[src/rtl/alu_issue_sched_pkg.sv]
// Shared types for the ALU issue scheduler: micro-op layout, scheduler entry
// layout and the operand-source helper used at dispatch.
package alu_issue_sched_pkg;

  localparam int XLEN    = 32;
  localparam int PHYS_W  = 6;
  localparam int ROB_W   = 5;
  localparam int EPOCH_W = 2;

  typedef enum logic [3:0] {
    ALU_ADD  = 4'd0,
    ALU_SUB  = 4'd1,
    ALU_AND  = 4'd2,
    ALU_OR   = 4'd3,
    ALU_XOR  = 4'd4,
    ALU_SLL  = 4'd5,
    ALU_SRL  = 4'd6,
    ALU_SRA  = 4'd7,
    ALU_SLT  = 4'd8,
    ALU_SLTU = 4'd9,
    ALU_LUI  = 4'd10
  } alu_op_e;

  typedef enum logic [1:0] {
    SRC_RS1 = 2'd0,
    SRC_RS2 = 2'd1,
    SRC_IMM = 2'd2,
    SRC_PC  = 2'd3
  } src_sel_e;

  // Decoded ALU bundle produced by the decoder.
  typedef struct packed {
    alu_op_e         op;
    logic            uses_rs1;
    logic            uses_rs2;
    src_sel_e        src1_select;
    src_sel_e        src2_select;
    logic [XLEN-1:0] imm;
  } alu_bundle_t;

  // Renamed micro-op as handed over by rename/dispatch.
  typedef struct packed {
    alu_bundle_t        bundle;
    logic [ROB_W-1:0]   rob_idx;
    logic [EPOCH_W-1:0] epoch;
    logic [PHYS_W-1:0]  prd_new;
    logic [PHYS_W-1:0]  prs1;
    logic [PHYS_W-1:0]  prs2;
  } rs_uop_t;

  // One scheduler slot: the uop plus captured operand values.
  typedef struct packed {
    logic            valid;
    rs_uop_t         uop;
    logic            rdy1;
    logic            rdy2;
    logic [XLEN-1:0] val1;
    logic [XLEN-1:0] val2;
  } sched_entry_t;

  // An operand needs a physical register value only when it is used and the
  // source mux actually selects a register.
  function automatic logic src_needs_reg(input logic uses, input src_sel_e sel);
    return uses && ((sel == SRC_RS1) || (sel == SRC_RS2));
  endfunction

endpackage

[src/rtl/alu_issue_sched_pick.sv]
// Combinational oldest-first picker. age[i][j]=1 means entry i is older than
// entry j. An entry wins when it requests and no other requester is older.
module alu_issue_sched_pick #(
  parameter int N     = 8,
  parameter int IDX_W = $clog2(N)
) (
  input  logic [N-1:0]        req,
  input  logic [N-1:0][N-1:0] age,
  output logic [N-1:0]        grant,
  output logic [IDX_W-1:0]    idx
);

  logic [N-1:0] older;

  // Grant each requester that has no older requester.
  always_comb begin
    grant = '0;
    older = '0;
    for (int i = 0; i < N; i++) begin
      older = '0;
      for (int j = 0; j < N; j++) begin
        older[j] = req[j] && age[j][i] && (j != i);
      end
      grant[i] = req[i] && !(|older);
    end
  end

  // Encode the one-hot grant to an index.
  always_comb begin
    idx = '0;
    for (int i = 0; i < N; i++) begin
      if (grant[i]) idx = IDX_W'(i);
    end
  end

endmodule

[src/rtl/alu_issue_sched.sv]
// Data-capture issue scheduler in front of the single ALU. Buffers up to DEPTH
// micro-ops, captures operands at dispatch or from the wakeup bus, and issues
// the oldest fully ready entry.
//
// Handshakes: a transfer happens at a rising edge where valid && ready are
// both 1. Once iss_valid is raised it stays raised with the same uop and
// operand values until iss_ready is seen (unless reset or a flush kills the
// entry). disp_ready depends only on registered state and flush_valid, never
// on disp_valid.
module alu_issue_sched
  import alu_issue_sched_pkg::*;
#(
  parameter int DEPTH = 8,
  parameter int CNT_W = $clog2(DEPTH + 1)
) (
  input  logic               clk,
  input  logic               rst_n,
  input  logic               disp_valid,
  output logic               disp_ready,
  input  rs_uop_t            disp_uop,
  input  logic               disp_rs1_rdy,
  input  logic               disp_rs2_rdy,
  input  logic [XLEN-1:0]    disp_rs1_val,
  input  logic [XLEN-1:0]    disp_rs2_val,
  input  logic               wk_valid,
  input  logic [PHYS_W-1:0]  wk_prd,
  input  logic [XLEN-1:0]    wk_data,
  output logic               iss_valid,
  input  logic               iss_ready,
  output rs_uop_t            iss_uop,
  output logic [XLEN-1:0]    iss_rs1_val,
  output logic [XLEN-1:0]    iss_rs2_val,
  input  logic               flush_valid,
  input  logic [EPOCH_W-1:0] flush_epoch,
  output logic [CNT_W-1:0]   occupancy
);

  localparam int IDX_W = $clog2(DEPTH);

  sched_entry_t               ents   [DEPTH];
  sched_entry_t               ents_n [DEPTH];
  logic [DEPTH-1:0][DEPTH-1:0] age_q, age_n;
  logic                       lock_q, lock_n;
  logic [IDX_W-1:0]           lock_idx_q, lock_idx_n;
  logic [CNT_W-1:0]           occ_q, occ_n;

  logic [DEPTH-1:0]           valid_vec, req_vec, grant;
  logic [IDX_W-1:0]           pick_idx, sel_idx, free_idx;
  logic                       pick_any;
  logic                       disp_fire, iss_fire;
  logic                       need1, need2;
  sched_entry_t               new_ent;

  // Valid and request vectors straight from entry registers.
  always_comb begin
    for (int i = 0; i < DEPTH; i++) begin
      valid_vec[i] = ents[i].valid;
      req_vec[i]   = ents[i].valid && ents[i].rdy1 && ents[i].rdy2;
    end
  end

  alu_issue_sched_pick #(
    .N     (DEPTH),
    .IDX_W (IDX_W)
  ) u_pick (
    .req   (req_vec),
    .age   (age_q),
    .grant (grant),
    .idx   (pick_idx)
  );

  assign pick_any  = |grant;
  assign sel_idx   = lock_q ? lock_idx_q : pick_idx;
  assign iss_valid = lock_q || pick_any;
  assign iss_fire  = iss_valid && iss_ready;

  assign disp_ready = !rst_n && (occ_q < CNT_W'(DEPTH)) && !flush_valid;
  assign disp_fire  = disp_valid && disp_ready;
  assign occupancy  = occ_q;

  // Issue port driven from the selected entry; zero while nothing is offered.
  always_comb begin
    iss_uop     = '0;
    iss_rs1_val = '0;
    iss_rs2_val = '0;
    if (iss_valid) begin
      iss_uop     = ents[sel_idx].uop;
      iss_rs1_val = ents[sel_idx].val1;
      iss_rs2_val = ents[sel_idx].val2;
    end
  end

  // Lowest-index free slot from registered state.
  always_comb begin
    free_idx = '0;
    for (int i = DEPTH - 1; i >= 0; i--) begin
      if (!valid_vec[i]) free_idx = IDX_W'(i);
    end
  end

  assign need1 = src_needs_reg(disp_uop.bundle.uses_rs1, disp_uop.bundle.src1_select);
  assign need2 = src_needs_reg(disp_uop.bundle.uses_rs2, disp_uop.bundle.src2_select);

  // Build the entry written on dispatch, including same-cycle wakeup capture.
  always_comb begin
    new_ent       = '0;
    new_ent.valid = 1'b1;
    new_ent.uop   = disp_uop;
    if (!need1 || (disp_uop.prs1 == '0)) begin
      new_ent.rdy1 = 1'b1;
    end else if (disp_rs1_rdy) begin
      new_ent.rdy1 = 1'b1;
      new_ent.val1 = disp_rs1_val;
    end else if (wk_valid && (wk_prd == disp_uop.prs1)) begin
      new_ent.rdy1 = 1'b1;
      new_ent.val1 = wk_data;
    end
    if (!need2 || (disp_uop.prs2 == '0)) begin
      new_ent.rdy2 = 1'b1;
    end else if (disp_rs2_rdy) begin
      new_ent.rdy2 = 1'b1;
      new_ent.val2 = disp_rs2_val;
    end else if (wk_valid && (wk_prd == disp_uop.prs2)) begin
      new_ent.rdy2 = 1'b1;
      new_ent.val2 = wk_data;
    end
  end

  // Next state: wakeup, issue free, flush kill, dispatch allocate, lock, count.
  always_comb begin
    for (int i = 0; i < DEPTH; i++) ents_n[i] = ents[i];
    age_n      = age_q;
    lock_n     = lock_q;
    lock_idx_n = lock_idx_q;

    for (int i = 0; i < DEPTH; i++) begin
      if (ents[i].valid && wk_valid) begin
        if (!ents[i].rdy1 && (ents[i].uop.prs1 == wk_prd)) begin
          ents_n[i].rdy1 = 1'b1;
          ents_n[i].val1 = wk_data;
        end
        if (!ents[i].rdy2 && (ents[i].uop.prs2 == wk_prd)) begin
          ents_n[i].rdy2 = 1'b1;
          ents_n[i].val2 = wk_data;
        end
      end
    end

    // The ALU already accepted it, so a flush cannot undo the handshake.
    if (iss_fire) ents_n[sel_idx].valid = 1'b0;

    if (flush_valid) begin
      for (int i = 0; i < DEPTH; i++) begin
        if (ents[i].uop.epoch != flush_epoch) ents_n[i].valid = 1'b0;
      end
    end

    // New entry is younger than every entry currently holding a slot.
    if (disp_fire) begin
      ents_n[free_idx] = new_ent;
      for (int j = 0; j < DEPTH; j++) begin
        age_n[free_idx][j] = 1'b0;
        age_n[j][free_idx] = ents[j].valid;
      end
    end

    if (iss_fire) begin
      lock_n = 1'b0;
    end else if (iss_valid) begin
      lock_n     = 1'b1;
      lock_idx_n = sel_idx;
    end
    if (lock_n && flush_valid && (ents[lock_idx_n].uop.epoch != flush_epoch)) begin
      lock_n = 1'b0;
    end

    occ_n = '0;
    for (int i = 0; i < DEPTH; i++) begin
      occ_n = occ_n + CNT_W'(ents_n[i].valid);
    end
  end

  // State registers with asynchronous active-high reset.
  always_ff @(posedge clk or posedge rst_n) begin
    if (rst_n) begin
      for (int i = 0; i < DEPTH; i++) ents[i] <= '0;
      age_q      <= '0;
      lock_q     <= 1'b0;
      lock_idx_q <= '0;
      occ_q      <= '0;
    end else begin
      for (int i = 0; i < DEPTH; i++) ents[i] <= ents_n[i];
      age_q      <= age_n;
      lock_q     <= lock_n;
      lock_idx_q <= lock_idx_n;
      occ_q      <= occ_n;
    end
  end

endmodule

[config.mk]
export PLATFORM = asap7
export DESIGN_NAME = alu_issue_sched
export DESIGN_NICKNAME = d
export VERILOG_FILES = /design/src/rtl/alu_issue_sched_pkg.sv /design/src/rtl/alu_issue_sched_pick.sv /design/src/rtl/alu_issue_sched.sv
export SDC_FILE = /design/constraint.sdc
export NUM_CORES = 2
export LEC_CHECK = 0
export ABC_AREA = 1
export ABC_CLOCK_PERIOD_IN_PS = 6640
export BUFFER_PORTS_ARGS = -buffer_cell BUFx2_ASAP7_75t_R
export CORE_UTILIZATION = 55
export CORNER = TC
export CTS_CLUSTER_DIAMETER = 30
export DETAILED_ROUTE_END_ITERATION = 7
export PLACE_DENSITY = 0.84
export SYNTH_ARGS = -nofsm -noshare
export SYNTH_HDL_FRONTEND = slang
export SYNTH_SLANG_ARGS = --single-unit
[constraint.sdc]
# times in ps, capacitances in fF
create_clock -name clk -period 6640 [get_ports clk]
set_input_delay 996 -clock clk [delete_from_list [all_inputs] [get_ports clk]]
set_output_delay 996 -clock clk [all_outputs]
set_load 5 [all_outputs]
* Word level (Yosys, flattened, before mapping) *
Cells that the tools add are included.

word-level totals
  flip-flop bits (word level) = 1,144
  bits in latches = 0
  bits in writable memories = 0
  ROM bits = 0
  bits of input ports = 179
  output and inout bits = 137
  memories = 0

operators by class
  add/sub/neg operators = 7
  multipliers = 0
  divide/modulo/power cells = 0
  $lt $le $gt $ge = 8
  equal/unequal tests = 29
  shifts and indexed selects = 0
  mux-type cells = 132
  bitwise operators = 19
  reduce and logical (&&, ||, !) cells = 163

operator list
  kind                number
  $bwmux 1072         2
  $mux 1072           2
  $bmux 134 s3        2
  $demux 134 s3       2
  $mux 32             24
  $mux 66             8
  $and 64x64->64      8
  $not 64->64         8
  $mux 134            2
  $mux 133            2
  $demux 8 s3         8
  $mux 86             2
  $logic_and 1x1->1   117
  $eq 6x6->1          18
  $mux 67             1
  $bwmux 8            8
  $reduce_or 7->1     8
  $mux 3              18
  $mux 1              44
  $logic_not 1->1     28
  $ne 2x2->1          9
  $add 4x1->4         4
  $ge 4x4->1 const B  3
  $logic_not 6->1     2
  other kinds (19)    28

* Depth between registers and ports, before layout *
  word-level depth = 32
  gate-level depth with buffers = 25

* Hierarchy *
A second synthesis with hierarchy kept.

second synthesis, totals
  cells, all modules = 7,250
  area total of the unflattened synthesis = 977.050 µm²

by module, submodules not included
  module                times used  cells each  area an instance (µm²)  seq. area each (µm²)
  alu_issue_sched       1           7,153       966.698                 433.668
  alu_issue_sched_pick  1           97          10.352                  0.000

* Worst setup path before layout *
OpenSTA, ideal clock, no wires.

  path kind = in2out
  from = input port rst_n
  to = output port disp_ready
  data arrival time = 4,977.1 ps
  data required time = 5,644.0 ps
  slack = 666.9 ps
  stages = 3
  path buffers = 1
  cell sequence = INVx1 > AND3x1 > BUFx2

on the way
  word-level cells in the longest chain between the ends = 3

ends and longest elaborated chain
  element                          line                   text
  start: declaration               alu_issue_sched.sv:17  input logic rst_n,
  $logic_not 1->1 (no line)        n/a
  $logic_and 1x1->1 (2 in series)  alu_issue_sched.sv:77  assign disp_ready = !rst_n && (occ_q < CNT_W'(DEPTH)) && !flush_valid;
  end: declaration                 alu_issue_sched.sv:19  output logic disp_ready,

Every way passes these cells.

* Worst setup path after layout *
Ends and elaborated chain as after synthesis.

==> results.cfg <==
[routing]
drt_pass1_iterations = 5
wl_per_cell_um = 3.183
detail_route.wirelength_um = 26080
detail_route.iter0.violations = 2526
number_of_vias_in_the_routed_layout = 72590
post_drt_via_cell_ratio = 8.862
drcViolationCount = 0
ant_nets = 0

[logic_synthesis]
postSynthRegisterBits = 1136
synthesis.instances = 6757
netlist_area_before_placement_sq_um = 935.2
synth.yosys.warnings = 1
yosys.cell_types.count = 37
mean_instance_size_in_the_synthesized_netlist_sq_um = 0.1384
synth_seq_area_share_pct = 46.05

[clock_tree]
cts.root.buffer_cell = BUFx8
cts.repair.resized = 0
cts-hold-fix-buffers = 0
tritoncts = built
clk_pin_slew_ps = 18
tritoncts.num_buffers = 61
max-clock-path-buffers = 3
cts_sinks = 1136
worstSkewPairLatency_ps = 123
cts_setup_buffers = 0
htreeDepth = 2

[sta]
timing.final.setup_violations = 0
max_freq_mhz = 462.1
tns_ps = 0
fin_crit_ps = 2164
timing.final.max_slew_violations = 212
setup_repair_after_global_routing_missed_its_margin = false
relative_slew_margins_pct = -57.46
fin_worst_skew_ps = 20.40
post-route-period-util_pct = 32.59
setup_ws_ps = 4476
max_slew.worst_pin.slew_ps = 503.9
finalHoldViolCount = 0

[critical_path]
timing.critical_path.fanout_max = 52
critical-path-top-cell-by-count = BUFx2
timing.critical_path.from = rst_n
rrSetupSlack_ps = 5710
required_ps = 5644
reg2reg_to = occupancy[2]
critical_path.reg2reg.startpoint = ents[133]
element_type_at_the_critical_path_start = primary input
crit_type = in2out
slowest_stage = AND3x1
capturing_element_type_of_the_critical_path = output port
cp_slowest_stage_delay_ps = 58
worstPathCellList = BUFx2, INVx4, AND3x1, BUFx2
reg2regPathDepth = 23
worstSetupEndpoint = disp_ready
critPathArrivalTime_ps = 1168

[global_routing]
first_global_vias = 63790
pin_count_of_the_biggest_net_entering_global_routing = 201
global_route_wire_length_before_repair_um = 37930
globalRouteTotalUtil_pct = 16.21
overflow = 0

[floorplan]
die_area_sq_um = 1869
die_width_um = 43.24
die_h_um = 43.24
floorplan.rows = 152
pin_count = 316
design.core.area_sq_um = 1691
start_util_pct = 55.31

[hold_path]
hp-start = age_q[28]
holdCritPathClass = reg2reg

[run]
reported_max_cap_violation_count = 0

[final_layout]
final_net_count = 7944
num-fill-cells = 8046
final_layout_size_suffix_gt1_share_pct = 16.73
most_common_cell_after_layout_fill_and_taps_aside = AO21x1
area_growth_syn_to_layout_pct = 8.232
antenna_cells = 0
most-common-layout-cells = AO21x1 (1,459), DFFASRHQNx1 (1,136), TIEHIx1 (1,136)

[power]
cellPowerDensity_nw_per_um2 = 522.9
cellLeakagePower_nw = 767.9
irDropWorstVdd_uv = 341.1

[status]
violated_checks = slew limit
status = complete, but fails checks

[placement]
detailedPlacementHpwl_um = 15320
routabilityCongestion = 0.5996
io_buffer_count = 315
placement_setup_slack_ps = 4471
-- synthesized netlist by cell type (all sizes together) --
cell type	n	share of area [%]
NAND3	1	0.017
OA211	6	0.075
AOI22	24	0.37
NOR3	9	0.28
AND4	67	0.73
AND2	318	3.0
OR3	10	0.094
INV	761	3.6
AND5	11	0.14
NOR2	621	5.8
NAND2	140	1.3
AND3	236	2.2
OA21	308	3.4
AO22	22	0.31
OAI22	7	0.11
AO21	1459	14
OR4	9	0.098
OR5	9	0.11
OAI21	239	3.0
AO32	243	3.0
OA22	2	0.031
XNOR2	42	0.72
FA	3	0.065
AOI21	129	1.6
TIEHI	1	0.0047
OR2	1	0.0094
XOR2	68	1.2
DFFASRHQN	1136	46
BUF	606	4.8
AO221	269	4.2
-- layout make-up --
type | count | area (sq um) | area share [%]
clock buffer | 84 | 22.42 | 2.215
clock inverter | 27 | 4.505 | 0.4451
inverter | 761 | 33.68 | 3.327
multi-input combinational | 4253 | 425.8 | 42.06
sequential | 1136 | 430.6 | 42.54
tap | 381 | 11.11 | 1.098
tie | 1136 | 49.69 | 4.909
timing repair buffer | 413 | 34.39 | 3.398
-- metrics by stage --
stage	total power, mW	hold WS (ps)	utilization, %	instances	cell area, sq um
after global routing	0.5407	61.65	59.86	8191	1012
after CTS	0.5239	59.47	59.78	8188	1011
after global placement	0.3769	58.30	58.17	8075	983.7
final	0.5293	60.58	59.86	8191	1012
after floorplan	0.3553	55.63	-	7892	984.9
after detailed placement	0.3786	58.92	58.19	8077	984.0
-- state kept, by name, summed over array words and instances (netlist names) --
register    cells
age_q          56
occupancy       4
lock_q          1
lock_idx_q      3
ents         1072
-- critical path: cells and delay by family --
| family | cells | cell delay [ps] |
|---|---|---|
| buffers and inverters | 3 | 101 |
| and+or+nand+nor | 1 | 58 |
-- worst min path at each step --
stage,to,slack (ps),cells after the start
floorplan,age_q[17],56,1
global placement,age_q[17],58,1
detailed placement,age_q[17],59,1
CTS,age_q[17],59,1
global route,age_q[17],62,1
finish,age_q[28],61,1
-- per-layer routing --
metal,vias to the layer above,wire length (um),track usage (%),part of all wire (%)
M1,24070,-,-,-
M2,38620,6614,36.06,25
M3,8923,12870,33.97,49
M4,947,5425,5.582,21
M5,31,1132,4.086,4.3
M6,0,35,0,0.13
M7,-,0,0,0
-- power breakdown --
group / internal [mW] / total [mW] / switching (mW)
sequential: 0.169 / 0.183 / 0.0140
combinational: 0.0793 / 0.197 / 0.117
clock: 0.0738 / 0.150 / 0.0757
-- kinds of logic (layout without fill, tap and decap cells) --
| kind of cell | Yosys count | after routing | share of synthesized area (%) |
|---|---|---|---|
| AOI/OAI and AO/OA | 2708 | 2708 | 29.72 |
| xor gates and xnor gates | 110 | 110 | 1.886 |
| adders and majority gates | 3 | 3 | 0.06548 |
| buffers and inverters | 1367 | 1285 | 8.423 |
| DFF | 1136 | 1136 | 46.05 |
| other | 1 | 1136 | 0.004677 |
| and+or+nand+nor | 1432 | 1432 | 13.85 |
No activity file was read; power rests on OpenSTA's default activity.
